<file path="src/rtl/shared_port_arbiter.sv">
// shared_port_arbiter: round-robin owner of one valid/ready port, held for a whole burst until last.
// Define SHARED_PORT_ARB_TIMEOUT_EN to force a release (and pulse err_o) after TIMEOUT stalled cycles.
module shared_port_arbiter #(
    parameter int N       = 4,
    parameter int W       = 8,
    parameter int TIMEOUT = 16
) (
    input  logic                                 clk,
    input  logic                                 rst,
    input  logic [N-1:0]                         req_i,
    input  logic [N-1:0]                         last_i,
    input  logic [N*W-1:0]                       data_i,
    output logic [N-1:0]                         ready_o,
    output logic [N-1:0]                         grant_o,
    output logic [((N > 1) ? $clog2(N) : 1)-1:0] owner_o,
    output logic                                 out_valid_o,
    output logic [W-1:0]                         out_data_o,
    input  logic                                 out_ready_i,
    output logic                                 err_o
);
    localparam int IDW = (N > 1) ? $clog2(N) : 1;

    typedef enum logic {IDLE, BUSY} state_t;

    state_t         state_q, state_d;
    logic [IDW-1:0] owner_q, owner_d, ptr_q, ptr_d, nxt_ptr;
    logic [N-1:0]   own_oh, mask;
    logic [IDW:0]   pick_idle, pick_rel;
    logic           busy, beat, rel, fire;

    // Returns {found, index} of the first set bit scanning upward from p with wrap.
    function automatic logic [IDW:0] pick(input logic [N-1:0] r, input logic [IDW-1:0] p);
        logic [IDW:0] res;
        int           k;
        res = '0;
        for (int i = N - 1; i >= 0; i--) begin
            k = (int'(p) + i) % N;
            if (r[k]) res = {1'b1, IDW'(k)};
        end
        return res;
    endfunction

    assign busy        = (state_q == BUSY);
    assign own_oh      = N'(1) << owner_q;
    assign grant_o     = busy ? own_oh : '0;
    assign owner_o     = owner_q;
    assign out_valid_o = busy & req_i[owner_q];
    assign out_data_o  = busy ? data_i[owner_q*W +: W] : '0;
    assign ready_o     = (busy & out_ready_i) ? own_oh : '0;
    assign beat        = out_valid_o & out_ready_i;
    assign rel         = beat & last_i[owner_q];
    assign nxt_ptr     = (int'(owner_q) == N - 1) ? '0 : owner_q + 1'b1;
    assign mask        = (N == 1) ? req_i : (req_i & ~own_oh);
    assign pick_idle   = pick(req_i, ptr_q);
    assign pick_rel    = pick(mask, nxt_ptr);

`ifdef SHARED_PORT_ARB_TIMEOUT_EN
    localparam int CW = $clog2(TIMEOUT + 1);
    logic [CW-1:0] cnt_q, cnt_d;
    assign fire  = busy & ~beat & (cnt_q == CW'(TIMEOUT));
    assign cnt_d = (!busy || beat || fire) ? '0 : cnt_q + 1'b1;
    assign err_o = fire;
    always_ff @(posedge clk) begin
        if (rst) cnt_q <= '0;
        else     cnt_q <= cnt_d;
    end
`else
    assign fire  = 1'b0;
    assign err_o = 1'b0;
`endif

    always_comb begin
        state_d = state_q;
        owner_d = owner_q;
        ptr_d   = ptr_q;
        if (!busy) begin
            state_d = pick_idle[IDW] ? BUSY : IDLE;
            owner_d = pick_idle[IDW] ? pick_idle[IDW-1:0] : owner_q;
        end else if (rel || fire) begin
            ptr_d   = nxt_ptr;
            state_d = pick_rel[IDW] ? BUSY : IDLE;
            owner_d = pick_rel[IDW] ? pick_rel[IDW-1:0] : '0;
        end
    end

    always_ff @(posedge clk) begin
        if (rst) begin
            state_q <= IDLE;
            owner_q <= '0;
            ptr_q   <= '0;
        end else begin
            state_q <= state_d;
            owner_q <= owner_d;
            ptr_q   <= ptr_d;
        end
    end
endmodule

</file>
<file path="config.mk">
export PLATFORM = asap7
export DESIGN_NAME = shared_port_arbiter
export DESIGN_NICKNAME = d
export VERILOG_FILES = /design/src/rtl/shared_port_arbiter.sv
export SDC_FILE = /design/constraint.sdc
export NUM_CORES = 1
export LEC_CHECK = 0
export ABC_CLOCK_PERIOD_IN_PS = 420
export BUFFER_PORTS_ARGS = -buffer_cell BUFx3_ASAP7_75t_R
export CORE_ASPECT_RATIO = 0.75
export CORE_UTILIZATION = 51
export CORNER = TC
export DETAILED_ROUTE_END_ITERATION = 7
export HOLD_SLACK_MARGIN = 3.0
export PLACE_DENSITY = 0.93
export SETUP_SLACK_MARGIN = 40.0
export SLEW_MARGIN = 20
export SYNTH_ARGS = -nofsm -noshare
export SYNTH_HDL_FRONTEND = slang
export SYNTH_SLANG_ARGS = --single-unit
</file>
<file path="constraint.sdc">
# times in ps, capacitances in fF
create_clock -name clk -period 420 [get_ports clk]
set_input_delay 21 -clock clk [delete_from_list [all_inputs] [get_ports clk]]
set_output_delay 21 -clock clk [all_outputs]
set_load 5 [all_outputs]
</file>
<file path="asap7_excerpts/config.mk">
# Some lines of asap7/config.mk
# The design's config.mk overrides what is set with ?=.
export DONT_USE_CELLS          = *x1p*_ASAP7* *xp*_ASAP7*
export DONT_USE_CELLS          += SDF* ICG*
export PLACE_DENSITY ?= 0.60
export MIN_ROUTING_LAYER       ?= M2
export MIN_CLK_ROUTING_LAYER   ?= M4
export MAX_ROUTING_LAYER       ?= M7
</file>
<file path="asap7_excerpts/tech.lef">
# Some lines of asap7/lef/asap7_tech_1x_201209.lef
LAYER M2
  TYPE ROUTING ;
  DIRECTION HORIZONTAL ;
  WIDTH 0.018 ;
  PITCH 0.045 0.036 ;
END M2
LAYER M3
  TYPE ROUTING ;
  DIRECTION VERTICAL ;
  PITCH 0.036 ;
  WIDTH 0.018 ;
END M3
LAYER M4
  TYPE ROUTING ;
  DIRECTION HORIZONTAL ;
  PITCH 0.048 ;
  WIDTH 0.024 ;
END M4
LAYER M5
  TYPE ROUTING ;
  DIRECTION VERTICAL ;
  PITCH 0.048 ;
  WIDTH 0.024 ;
END M5
LAYER M6
  TYPE ROUTING ;
  DIRECTION HORIZONTAL ;
  PITCH 0.064 ;
  WIDTH 0.032 ;
END M6
LAYER M7
  TYPE ROUTING ;
  DIRECTION VERTICAL ;
  PITCH 0.064 ;
  WIDTH 0.032 ;
  TYPE ROUTING ;
  DIRECTION VERTICAL ;
END M7
# Some lines of asap7/lef/asap7sc7p5t_28_R_1x_220121a.lef
SITE asap7sc7p5t
  CLASS CORE ;
  SIZE 0.054 BY 0.270 ;
END asap7sc7p5t
</file>
<file path="asap7_excerpts/setRC.tcl">
# Some lines of asap7/setRC.tcl
# kohm/um and fF/um, for estimates until the routed wires are extracted.
set_layer_rc -layer M2 -resistance 4.62311E-02 -capacitance 1.84542E-01
set_layer_rc -layer M3 -resistance 3.63251E-02 -capacitance 1.53955E-01
set_layer_rc -layer M4 -resistance 2.03083E-02 -capacitance 1.89434E-01
set_layer_rc -layer M5 -resistance 1.93005E-02 -capacitance 1.71593E-01
set_layer_rc -layer M6 -resistance 1.18619E-02 -capacitance 1.76146E-01
set_layer_rc -layer M7 -resistance 1.25311E-02 -capacitance 1.47030E-01
set_wire_rc -signal -resistance 3.23151E-02 -capacitance 1.73323E-01
set_wire_rc -clock -resistance 5.13971E-02 -capacitance 1.44549E-01
</file>
<file path="asap7_excerpts/cells.lib">
/* An excerpt, not the whole library; the values are those that the flow read. It holds, for a
   selection of cell families, the type with the most instances after synthesis of run 1. Some cells
   of the worst setup path after synthesis of run 1 are included. Delay tables are given for some
   arcs of that path. Further tables are examples, with their first few index points only. All files
   have the units and conditions of the first. Other cells, attributes and tables are omitted. */
/* asap7/lib/NLDM/asap7sc7p5t_AO_RVT_TT_nldm_211120.lib.gz */
library (asap7sc7p5t_AO_RVT_TT_nldm_211120) {
  delay_model : table_lookup;
  capacitive_load_unit (1,ff);
  leakage_power_unit : "1pW";
  time_unit : "1ps";
  voltage_unit : "1V";
  nom_temperature : 25;
  nom_voltage : 0.7;
  operating_conditions (PVT_0P7V_25C) {
    process : 1;
    temperature : 25;
    voltage : 0.7;
  }
  power_lut_template (power_template_7x7_x1) {
    variable_1 : input_transition_time;
    variable_2 : total_output_net_capacitance;
  }
  cell (AO21x1_ASAP7_75t_R) {
    area : 0.08748;
    leakage_power () {
      value : 121.333;
    }
    pin (Y) {
      direction : output;
      function : "(A1 * A2) + (B)";
      internal_power () {
        related_pin : "B";
        when : "(!A1 * !A2)";
        rise_power (power_template_7x7_x1) {
          index_1 ("5, 10");
          index_2 ("0.72, 1.44, 2.88");
          values ( \
            "0.101072, 0.105126, 0.108445", \
            "0.096912, 0.100737, 0.104178" \
          );
        }
      }
    }
    pin (A1) {
      direction : input;
      capacitance : 0.556025;
    }
    pin (A2) {
      direction : input;
      capacitance : 0.57002;
    }
    pin (B) {
      direction : input;
      capacitance : 0.570737;
    }
  }
}
/* asap7/lib/NLDM/asap7sc7p5t_INVBUF_RVT_TT_nldm_220122.lib.gz */
library (asap7sc7p5t_INVBUF_RVT_TT_nldm_211120) {
  lu_table_template (delay_template_7x7_x1) {
    variable_1 : input_net_transition;
    variable_2 : total_output_net_capacitance;
  }
  cell (BUFx3_ASAP7_75t_R) {
    area : 0.08748;
    pin (Y) {
      direction : output;
      function : "A";
      timing () {
        related_pin : "A";
        timing_sense : positive_unate;
        timing_type : combinational;
        cell_fall (delay_template_7x7_x1) {
          index_1 ("5, 10, 20, 40, 80, 160, 320");
          index_2 ("1.44, 2.88, 5.76, 11.52, 23.04, 46.08, 92.16");
          values ( \
            "16.6395, 18.8667, 22.6254, 29.2754, 41.9648, 67.0208, 116.975", \
            "18.3329, 20.5664, 24.3236, 30.9962, 43.6936, 68.7655, 118.733", \
            "22.0225, 24.2364, 27.9728, 34.4761, 47.1618, 72.2073, 122.171", \
            "28.2286, 30.5576, 34.4179, 41.1153, 53.6814, 78.6843, 128.637", \
            "36.802, 39.3076, 43.3931, 50.3196, 63.009, 88.0221, 137.98", \
            "48.5232, 51.374, 55.7983, 62.9923, 75.8811, 100.929, 150.946", \
            "64.3952, 67.6884, 72.6856, 80.5673, 93.6845, 118.575, 168.232" \
          );
        }
      }
    }
    pin (A) {
      direction : input;
      capacitance : 0.62959;
    }
  }
}
/* asap7/lib/NLDM/asap7sc7p5t_OA_RVT_TT_nldm_211120.lib.gz */
library (asap7sc7p5t_OA_RVT_TT_nldm_211120) {
  lu_table_template (delay_template_7x7_x1) {
    variable_1 : input_net_transition;
    variable_2 : total_output_net_capacitance;
  }
  cell (OA211x2_ASAP7_75t_R) {
    area : 0.11664;
    leakage_power () {
      value : 158.446;
    }
    pin (Y) {
      direction : output;
      function : "(A1 * B * C) + (A2 * B * C)";
      timing () {
        related_pin : "A2";
        timing_sense : positive_unate;
        timing_type : combinational;
        cell_fall (delay_template_7x7_x1) {
          index_1 ("5, 10, 20, 40, 80, 160, 320");
          index_2 ("1.44, 2.88, 5.76, 11.52, 23.04, 46.08, 92.16");
          values ( \
            "31.5578, 35.5282, 41.8861, 52.5695, 72.0952, 109.872, 184.95", \
            "32.887, 36.8456, 43.1907, 53.945, 73.4635, 111.245, 186.321", \
            "35.7935, 39.7477, 46.1009, 56.8596, 76.3913, 114.163, 189.254", \
            "42.454, 46.3592, 52.7151, 63.1819, 82.8913, 120.75, 195.743", \
            "53.2941, 57.3994, 63.9327, 74.7721, 94.315, 132.015, 206.982", \
            "68.507, 72.948, 79.8174, 90.9587, 110.754, 148.618, 223.711", \
            "90.3945, 95.163, 102.684, 114.278, 134.36, 172.45, 247.637" \
          );
        }
      }
    }
    pin (A1) {
      direction : input;
      capacitance : 0.488092;
    }
    pin (A2) {
      direction : input;
      capacitance : 0.516908;
    }
    pin (B) {
      direction : input;
      capacitance : 0.393812;
    }
    pin (C) {
      direction : input;
      capacitance : 0.404454;
    }
  }
}
/* asap7/lib/NLDM/asap7sc7p5t_SIMPLE_RVT_TT_nldm_211120.lib.gz */
library (asap7sc7p5t_SIMPLE_RVT_TT_nldm_211120) {
  lu_table_template (delay_template_7x7_x1) {
    variable_1 : input_net_transition;
    variable_2 : total_output_net_capacitance;
  }
  cell (AND2x2_ASAP7_75t_R) {
    area : 0.08748;
    leakage_power () {
      value : 149.786;
    }
    pin (Y) {
      direction : output;
      function : "(A * B)";
      timing () {
        related_pin : "A";
        timing_sense : positive_unate;
        timing_type : combinational;
        cell_fall (delay_template_7x7_x1) {
          index_1 ("5, 10, 20, 40, 80, 160, 320");
          index_2 ("1.44, 2.88, 5.76, 11.52, 23.04, 46.08, 92.16");
          values ( \
            "19.9919, 23.1239, 28.4419, 38.1415, 57.0317, 94.551, 169.473", \
            "21.725, 24.9537, 30.1952, 40.002, 58.8645, 96.4032, 171.287", \
            "25.4196, 28.5315, 33.8085, 43.554, 62.4467, 99.9708, 174.893", \
            "32.0602, 35.2617, 40.5906, 50.3558, 69.2527, 106.786, 181.715", \
            "42.0096, 45.4473, 51.0381, 60.9304, 79.8153, 117.313, 192.227", \
            "56.0245, 59.8294, 65.762, 75.786, 94.7709, 132.358, 207.182", \
            "75.3548, 79.7091, 86.2756, 96.7841, 115.751, 153.2, 228.1" \
          );
        }
      }
    }
    pin (A) {
      direction : input;
      capacitance : 0.483326;
    }
    pin (B) {
      direction : input;
      capacitance : 0.526322;
    }
  }
}
</file>
# The excerpt's cells in the synthesized netlist of run 1
[synth_cell_usage]
columns = ["cell_type", "n", "total_area_um2"]
rows = [
  ["AO21x1", 26, 2.274],
  ["AND2x2", 25, 2.187],
  ["OA211x2", 17, 1.983],
  ["BUFx3", 4, 0.350],
  ["types not in the excerpt (22)", 82, 8.617],
  ["total", 154, 15.411],
]

# Cell delays on the worst setup path before layout of run 1
# Ideal clock, no wire load.
[synth_path_start]
kind = "flip-flop to output port"
launch_clock_arrival_ps = 0.0
[synth_path_arcs]
columns = ["cell_type", "arc", "edge_in_out", "input_transition_ps", "load_fF", "cell_delay_ps", "t_out_ps"]
rows = [
  ["DFFHQNx1", "CLK to QN", "rise to fall", 0.0, 1.20, 47.2, 47.2],
  ["BUFx6f", "A to Y", "fall to fall", 22.9, 7.68, 25.6, 72.8],
  ["BUFx6f", "A to Y", "fall to fall", 13.7, 4.86, 20.5, 93.3],
  ["BUFx2", "A to Y", "fall to fall", 10.3, 4.86, 26.9, 120.3],
  ["BUFx3", "A to Y", "fall to fall", 20.7, 6.17, 28.7, 148.9],
  ["AND2x2", "A to Y", "fall to fall", 18.5, 0.57, 23.0, 171.9],
  ["AO21x1", "B to Y", "fall to fall", 7.3, 0.52, 20.5, 192.4],
  ["OA211x2", "A2 to Y", "fall to fall", 9.3, 5.00, 41.3, 233.7],
]
[synth_capture]
arrival_time_ps = 233.7
required_time_ps = 399.0
setup_slack_ps = 165.3

==> flow_metrics.tcl, run 1 <==
set metrics [dict create \
    rr_endpoint "busy" \
    cp.arrival_ps 293 \
    cts_setup_buffers 0 \
    synth_area_um2 15.4 \
    fin_crit_ps 314 \
    vias 1578 \
    async_flop_share 0 \
    fp.dieArea_um2 56.4 \
    synth_compound_area_frac 0.389 \
    syn_nets 197 \
    nets 249 \
    p_leak_nw 19.2 \
    tns_ps 0 \
    hold_class "input port to flip-flop" \
    ys_warn_count 1 \
    drv_cap 0 \
    synth_seq_cells 5 \
    pre_cts_ws_ps 121 \
    synth_comb_area_leader "compound AO/OA/AOI/OAI gates" \
    synth_cell_types 26 \
    drv_slew 0 \
    pin_count 63 \
    critPathMostFrequentCell "BUFx3" \
    setup_viol 0 \
    status "complete, no violations" \
    first_pass_iters 4 \
    wl_per_cell_um 1.69 \
    drc 0 \
    reg2reg_slack_ps 112 \
    start_util 0.531 \
    synth.avg_cell_area_um2 0.100 \
    worst_pin_slew_ps 98.0 \
    drt_wl_total_um 403 \
    ys_seq_area_frac 0.0946 \
    ys.flop_type "DFFHQNx1" \
    h-tree-depth 1 \
    worst-path-buf-inv 2 \
    postCtsResizedCells 0 \
    required_ps 399 \
    synth_xor_xnor_area_share 0.0104 \
    cts.reportedPaths.clkPinSlew_ps 15 \
    power.total_mw 0.116 \
    clockBufferDepth 2 \
    cp.depth 6 \
    crit_family "flip-flops" \
    max_freq_mhz 3180 \
    timing.critical_path.to "out_data_o[2]" \
    grt_max_degree 29 \
    hold_depth 3 \
    vias_per_cell 6.60 \
    r2r_start "owner_o[1]" \
    drt-initial-drc-count 49 \
    hold_viol 0 \
    clk_latency_ps 38 \
    core_um2 29.0 \
    max_stage_delay_ps 74 \
    fillers 148 \
    grt-ovfl-total 0 \
    port_buffers 61 \
    crit_type "flip-flop to output port" \
    maxSlewHeadroom 0.694 \
    yosys.area_share.simple 0.358 \
    die_h_um 6.76 \
    hpwl_um 337 \
    ir_drop_v 0.00119 \
    crit_slowest_cell "DFFHQNx1" \
    skew_ps 2.67 \
    crit_path_max_fanout 20 \
    rows 17 \
    grt_pass1_wl_um 672 \
    final.setup.worst_slack_ps 106 \
    cp_cell_sequence "BUFx3, AND2x2, AO21x1, OR2x2, OA211x2, BUFx3" \
    cts_buffers 3 \
    die_x_um 8.35 \
    critPathLaunchType "flip-flop" \
    n_antenna_cell 0 \
    reg2regPathDepth 6 \
    period_share 0.748 \
    powerDensity_nw_per_um2 5660 \
    drive_gt1_frac 0.634 \
    gp_congestion 0.496 \
    crit_start "owner_o[1]" \
    synthCells 154 \
    worstSetupEndpointType "output port" \
    cts.sink_count 5 \
    syn_to_final_growth_pct 33.6 \
    rsz0062_at_grt "no" \
    ant_nets 0 \
    grt_usage 0.0971 \
    synth-adder-area-share 0 \
    tritoncts "built" \
    grt_pass1_vias 1566 \
    root_buffer "BUFx2" \
    ctsHoldBuffers 0 \
]
-- per-layer routing --
metal  wire (um)  track usage  up-vias
M2           115        0.182      749
M4            50       0.0344       54
M5            35       0.0552        0
M7             0            0        -
M3           202        0.204      142
M6             0            0        0
M1             -            -      633
-- Yosys cell counts, types with 2 or more instances --
library cell | count | area [um2]
OR2x2 | 10 | 0.875
OR3x1 | 5 | 0.437
AND3x1 | 7 | 0.612
AO21x1 | 26 | 2.27
OA211x2 | 17 | 1.98
BUFx2 | 9 | 0.656
AOI211x1 | 2 | 0.350
AND2x2 | 25 | 2.19
INVx1 | 11 | 0.481
AOI22x1 | 2 | 0.292
BUFx3 | 4 | 0.350
DFFHQNx1 | 5 | 1.46
BUFx6f | 3 | 0.437
OA21x2 | 7 | 0.714
OR4x1 | 3 | 0.306
NAND2x1 | 8 | 0.700
-- sequential cells by signal (all words and copies together) (netlist names) --
register / count
busy: 1
owner_o: 2
ptr_q: 2
-- worst min path at each step --
stage,startpoint,end
6_report,rst,owner_o[1]
5_1_grt,rst,owner_o[1]
4_1_cts,rst,owner_o[1]
3_5_place_dp,rst,busy
3_3_place_gp,rst,ptr_q[1]
2_1_floorplan,rst,ptr_q[1]
-- final cells by class --
cell class	instances	area, um2	area share
multi-input cells	119	11.7	0.567
repair buffers	64	5.60	0.272
well taps	34	0.991	0.0482
clock buffers	4	0.292	0.0142
inverters	12	0.539	0.0262
tie cells	1	0.0437	0.00212
flip-flops and latches	5	1.46	0.0708
-- report_power, final --
group          leakage, nW  internal (mW)  total (mW)  switching (mW)
Combinational         17.8         0.0429      0.0808          0.0379
Clock                0.273        0.00954      0.0164         0.00689
Sequential            1.13         0.0162      0.0192         0.00309
-- cells by family (layout without fill, tap and decap cells) --
| group | Yosys count | count (layout) |
|---|---|---|
| simple gates | 61 | 61 |
| compound gates | 57 | 57 |
| flops | 5 | 5 |
| other cells | 1 | 1 |
| buf+inv | 29 | 80 |
| xor+xnor | 1 | 1 |
-- tightest hold or removal path: cells and delay by family --
family / cells / cell delay [ps]
buf+inv: 2 / 24
compound gates: 1 / 38
-- through the flow --
step | cell area, um2 | cells | hold slack [ps] | util
2_1_floorplan | 15.4 | 154 | 55.0 | -
3_3_place_gp | 20.3 | 235 | 73.9 | 0.700
3_5_place_dp | 20.3 | 235 | 74.1 | 0.700
4_1_cts | 20.6 | 239 | 33.1 | 0.710
5_1_grt | 20.6 | 239 | 35.9 | 0.710
6_report | 20.6 | 239 | 32.3 | 0.710
-- cells in the final DEF (no fill, tap or decap), types with 4 or more instances in the layout --
cell,instances
INVx1,11
AND2x2,25
OA21x2,7
BUFx3,64
DFFHQNx1,5
AO21x1,26
AND3x1,7
OA211x2,17
BUFx2,4
OR3x1,5
OR2x2,10
NAND2x1,8
Note: power is estimated with default switching activity, not from simulation.
==> run 2: changes to the inputs <==
Settings changed: ABC_AREA set to 1, ABC_CLOCK_PERIOD_IN_PS 420 to 300, CORE_UTILIZATION 51 to 49, PLACE_DENSITY 0.93 to 0.88.
Clock period 420 ps to 300 ps, I/O delays scaled along.
==> flow_metrics.tcl, run 2 <==
set metrics [dict create \
    timing.critical_path.to "owner_o[0]" \
    synth_seq_cells 5 \
    layout_common_cells "BUFx3 (61), NOR2x1 (22), NAND2x1 (19)" \
    reg2regPathDepth 10 \
    syn_to_final_growth_pct 48.8 \
    worstSetupEndpointType "flip-flop" \
    synth_area_leaders "AO22x1 (12%), NAND2x1 (12%), NOR2x1 (10%)" \
    seq_area_um2 1.47 \
    crit_start "owner_o[1]" \
    ys_warn_count 1 \
    die_x_um 8.88 \
    ys_seq_area_frac 0.0838 \
    vias 1805 \
    cts.sink_count 5 \
    ir_drop_v 0.00235 \
    clockBufferDepth 2 \
    clkPwrFrac 0.092 \
    cp_cell_sequence "INVx5, BUFx6f, AOI21x1, INVx1, AOI21x1, AOI21x1, INVx2, NAND2x1, NOR2x1, AOI21x1" \
    critPathLaunchType "flip-flop" \
    synth_top_area_share 0.121 \
    drive_gt1_frac 0.546 \
    required_ps 324 \
    grt-ovfl-total 0 \
    worst_pin_slew_ps 68.3 \
    pre_cts_ws_ps 6.11 \
    drt-initial-drc-count 2 \
    hold_viol 0 \
    drv_cap 0 \
    hpwl_um 394 \
    cp.arrival_ps 294 \
    wl_per_cell_um 1.88 \
    reg2reg_slack_ps 30 \
    p_leak_nw 25.3 \
    grt_usage 0.103 \
    multiInputGateArea_um2 14.3 \
    tritoncts "built" \
    p_switching_mw 0.119 \
    crit_path_max_fanout 6 \
    final_common_cell "BUFx3" \
    clk_latency_ps 36 \
    first_pass_iters 2 \
    rr_endpoint "owner_o[0]" \
    critPathMostFrequentCell "AOI21x1" \
    synth.avg_cell_area_um2 0.107 \
    p_sw_frac 0.492 \
    fillers 158 \
    ant_nets 0 \
    die_h_um 7.16 \
    fp.dieArea_um2 63.6 \
    drv_slew 0 \
    internal-power_mw 0.123 \
    cts_buffers 3 \
    nets 282 \
    port_buffers 61 \
    vias_per_cell 6.59 \
    status "complete, no violations" \
    yosys.cell_count.top_type "NAND2x1" \
    crit_slowest_cell "DFFHQNx2" \
    grt_pass1_wl_um 820 \
    root_buffer "BUFx2" \
    setup_viol 0 \
    period_share 0.898 \
    combPwrFrac 0.796 \
    p_seq_frac 0.112 \
    r2r_start "owner_o[1]" \
    syn_nets 206 \
    async_flop_share 0 \
    grt_max_degree 15 \
    grt_pass1_vias 1711 \
    max_freq_mhz 3710 \
    max_stage_delay_ps 82 \
    n_antenna_cell 0 \
    final.setup.worst_slack_ps 30.5 \
    skew_ps 1.69 \
    powerDensity_nw_per_um2 9320 \
    maxSlewHeadroom 0.786 \
    drt_wl_total_um 515 \
    ys.flop_type "DFFHQNx1" \
    synth_cell_types 28 \
    cts.reportedPaths.clkPinSlew_ps 13 \
    synthCells 163 \
    rows 18 \
    fin_crit_ps 270 \
    start_util 0.526 \
    hold_class "input port to flip-flop" \
    synth_top_area_cell "AO22x1" \
    core_um2 33.1 \
    drc 0 \
    rsz0062_at_grt "yes" \
    synth_area_um2 17.4 \
    tns_ps 0 \
    gp_congestion 0.516 \
    pin_count 63 \
    timing.hold.ws_ps 5.39 \
    crit_type "flip-flop to flip-flop" \
    h-tree-depth 1 \
    synth_commonest_cells "NAND2x1 (24), NOR2x1 (20), INVx1 (17), AO22x1 (16), OAI21x1 (15)" \
]
[run 2: cell types whose count changed after synthesis, moves of 14 or more]
| cell | previous run | this run |
|---|---|---|
| OAI21x1 | 1 | 15 |
| NOR2x1 | 1 | 20 |
| NAND2x1 | 8 | 24 |
| AO21x1 | 26 | 1 |
| AND2x2 | 25 | 7 |
| AO22x1 | 0 | 16 |
| AOI21x1 | 0 | 14 |
| OA211x2 | 17 | 2 |
[run 2: per-stage QoR]
step           instance area, um2  cells   util  power (mW)
2_1_floorplan                17.4    163      -       0.157
3_3_place_gp                 23.3    257  0.703       0.186
3_5_place_dp                 23.3    257  0.703       0.188
4_1_cts                      25.8    273  0.780       0.238
5_1_grt                      25.9    274  0.784       0.250
6_report                     25.9    274  0.784       0.241
[run 2: final cells by class]
cell class                 instances  area share
clock buffer                       4      0.0113
inverter                          21      0.0445
multi-input combinational        130       0.552
sequential                         5      0.0568
tap                               36      0.0405
tie                                1     0.00169
timing repair buffer              77       0.293
[run 2: power groups by stage]
stage          Combinational, mW  Sequential [mW]  Clock, mW
5_1_grt                    0.200           0.0271     0.0232
4_1_cts                    0.190           0.0269     0.0219
3_5_place_dp               0.161           0.0272          0
3_3_place_gp               0.159           0.0272          0
6_report                   0.192           0.0270     0.0222
2_1_floorplan              0.132           0.0254          0
[run 2: worst min path at each step]
stage	end	depth (start not counted)	startpoint	slack [ps]
floorplan	busy	1	rst	10
global placement	busy	2	rst	29
detailed placement	busy	2	rst	29
CTS	busy	3	rst	5
global route	busy	3	rst	4
finish	busy	3	rst	5
[run 2: cell families (layout without fill, tap and decap cells)]
group,count (synthesis),in the layout,share of synthesized area
compound gates,62,62,0.420
xor+xnor,2,2,0.0184
buf+inv,29,102,0.121
flops,5,5,0.0838
other cells,1,1,0.00251
simple gates,64,66,0.353
[run 2: what timing repair did]
| action | CTS | global route |
|---|---|---|
| hold buffers | 1 | 0 |
| cloned | 2 | 0 |
| setup buffers | 9 | 1 |
| gates resized for setup | 29 | 3 |
| hold endpoints to repair | 2 | 0 |
| pin swaps | 15 | 5 |
| setup endpoints to repair | 11 | 12 |
[run 2: metal layers]
layer	global-route usage	wire, um	up-vias
M3	0.203	235	153
M4	0.0348	74	51
M5	0.0470	47	0
M1	-	-	696
M7	0	0	-
M2	0.216	157	905
M6	0	0	0
[run 2: worst max-delay path: cells and delay by family (launching register included)]
family	cells	cell delay, ps
compound gates	4	68
flops	1	82
simple gates	2	30
buf+inv	4	73
==> run 3: changes to the inputs <==
Settings changed: ABC_AREA 1 to 0, CORE_UTILIZATION 49 to 47, PLACE_DENSITY 0.88 to 0.87.
==> flow_metrics.tcl, run 3 (synthesis results as in run 1) <==
set metrics [dict create \
    status "complete, no violations" \
    die_h_um 6.96 \
    worst-path-buf-inv 3 \
    p_sw_frac 0.384 \
    tns_ps 0 \
    maxSlewHeadroom 0.771 \
    worstSetupEndpointType "flip-flop" \
    core_um2 31.8 \
    fin_util 0.716 \
    cts.sink_count 5 \
    rsz0062_at_grt "yes" \
    required_ps 332 \
    grt_busiest_layer "M2" \
    rr_endpoint "owner_o[1]" \
    grt-ovfl-total 0 \
    gp_congestion 0.479 \
    vias 1607 \
    reg2regPathDepth 8 \
    drc 0 \
    reg2reg_slack_ps 26 \
    first_pass_iters 3 \
    hpwl_um 317 \
    h-tree-depth 1 \
    drv_slew 0 \
    clkPwrFrac 0.119 \
    multiInputGateArea_um2 11.7 \
    root_buffer "BUFx2" \
    tritoncts "built" \
    critPathMostFrequentCell "OR3x1" \
    internal-power_mw 0.111 \
    crit_start "owner_o[1]" \
    p_leak_nw 23.1 \
    wl_m2_um 150 \
    crit_slowest_cell "DFFHQNx1" \
    crit_type "flip-flop to flip-flop" \
    crit_path_max_fanout 7 \
    fin_crit_ps 274 \
    drive_gt1_frac 0.658 \
    powerDensity_nw_per_um2 7960 \
    clockBufferDepth 2 \
    grt_max_degree 17 \
    start_util 0.485 \
    grt_util_m4 0.0277 \
    p_switching_mw 0.0695 \
    pin_count 63 \
    fillers 174 \
    cp.arrival_ps 305 \
    rows 18 \
    critPathLaunchType "flip-flop" \
    seq_area_um2 1.46 \
    grt_pass1_vias 1575 \
    fp.dieArea_um2 59.9 \
    drt_wl_total_um 417 \
    layout_common_cells "BUFx3 (65), AO21x1 (26), AND2x2 (25)" \
    period_share 0.912 \
    syn_to_final_growth_pct 47.6 \
    nets 263 \
    wl_per_cell_um 1.64 \
    final_common_cell "BUFx3" \
    cp.depth 8 \
    ant_nets 0 \
    ctsHoldBuffers 0 \
    grt_pass1_wl_um 701 \
    drv_cap 0 \
    die_x_um 8.61 \
    crit_family "compound AO/OA/AOI/OAI gates" \
    port_buffers 61 \
    setup_viol 0 \
    drt-initial-drc-count 41 \
    max_freq_mhz 3650 \
    cp_cell_sequence "BUFx3, INVx4, BUFx6f, AOI211x1, OR3x1, OA21x2, OR3x1, OA211x2" \
    max_stage_delay_ps 63 \
    r2r_start "owner_o[1]" \
    dr_wl_m4_um 43 \
    ir_drop_v 0.00176 \
    hold_viol 0 \
    worst_pin_slew_ps 73.2 \
    n_antenna_cell 0 \
    vias_per_cell 6.30 \
    hold_class "input port to flip-flop" \
    p_seq_frac 0.143 \
    skew_ps 1.37 \
    clk_latency_ps 36 \
    combPwrFrac 0.738 \
    grt_usage 0.0888 \
    wl_m3_um 189 \
    grtUsagem2 0.194 \
    cts.reportedPaths.clkPinSlew_ps 12 \
    timing.critical_path.to "owner_o[1]" \
    m3_usage 0.167 \
    cts_buffers 3 \
]
## run 3: cell types whose count changed in the layout (fill, tap and decap cells not counted), sizes merged, moves of 14 or more
cell / previous run / this run
AO21: 1 / 26
NOR2: 25 / 1
NAND2: 28 / 9
AND2: 8 / 25
AO22: 16 / 0
OA211: 2 / 17
AOI21: 14 / 0
OAI21: 15 / 1
## run 3: power groups by stage
stage	registers, mW	logic [mW]	clock network [mW]
2_1_floorplan	0.0244	0.0923	0
5_1_grt	0.0261	0.139	0.0229
4_1_cts	0.0258	0.133	0.0219
3_3_place_gp	0.0262	0.116	0
6_report	0.0258	0.134	0.0216
3_5_place_dp	0.0263	0.117	0
## run 3: what timing repair did
action | CTS | global route
gates resized for setup | 26 | 0
gates cloned | 1 | 0
setup buffers | 9 | 0
endpoints found under the setup margin | 14 | 14
pin swaps | 6 | 4
## run 3: layout make-up
type	instances	share of cell area
sequential	5	0.0641
tap	36	0.0462
timing repair buffer	78	0.337
tie	1	0.00192
clock buffer	4	0.0128
inverter	12	0.0250
multi-input combinational	119	0.513
## run 3: worst min-delay path by stage
| stage | slack [ps] | start | cells after the start | end |
|---|---|---|---|---|
| after detailed placement | 67 | rst | 3 | ptr_q[1] |
| after global routing | 26 | rst | 3 | ptr_q[0] |
| after floorplan | 49 | rst | 2 | ptr_q[1] |
| after global placement | 67 | rst | 3 | owner_o[1] |
| after CTS | 25 | rst | 3 | ptr_q[1] |
| final | 26 | rst | 3 | ptr_q[0] |
## run 3: per-stage QoR
stage          power [mW]  cell area (um2)  setup slack (ps)  hold WS [ps]  instances
2_1_floorplan       0.117             15.4              51.3          49.0        154
3_5_place_dp        0.143             20.8              27.1          66.9        241
4_1_cts             0.181             22.7              27.2          25.3        255
6_report            0.181             22.7              26.3          26.5        255
3_3_place_gp        0.143             20.8              31.4          67.0        241
5_1_grt             0.188             22.7              17.5          26.2        255
## run 3: per-layer routing
| layer | vias up | part of all wire |
|---|---|---|
| M3 | 120 | 0.45 |
| M7 | - | 0 |
| M2 | 781 | 0.36 |
| M6 | 0 | 0 |
| M5 | 0 | 0.079 |
| M1 | 661 | - |
| M4 | 45 | 0.10 |
## run 3: tightest hold or removal path, cell delays in order
cell and delay [ps]:
BUFx3 12, INVx1 11, OA211x2 35
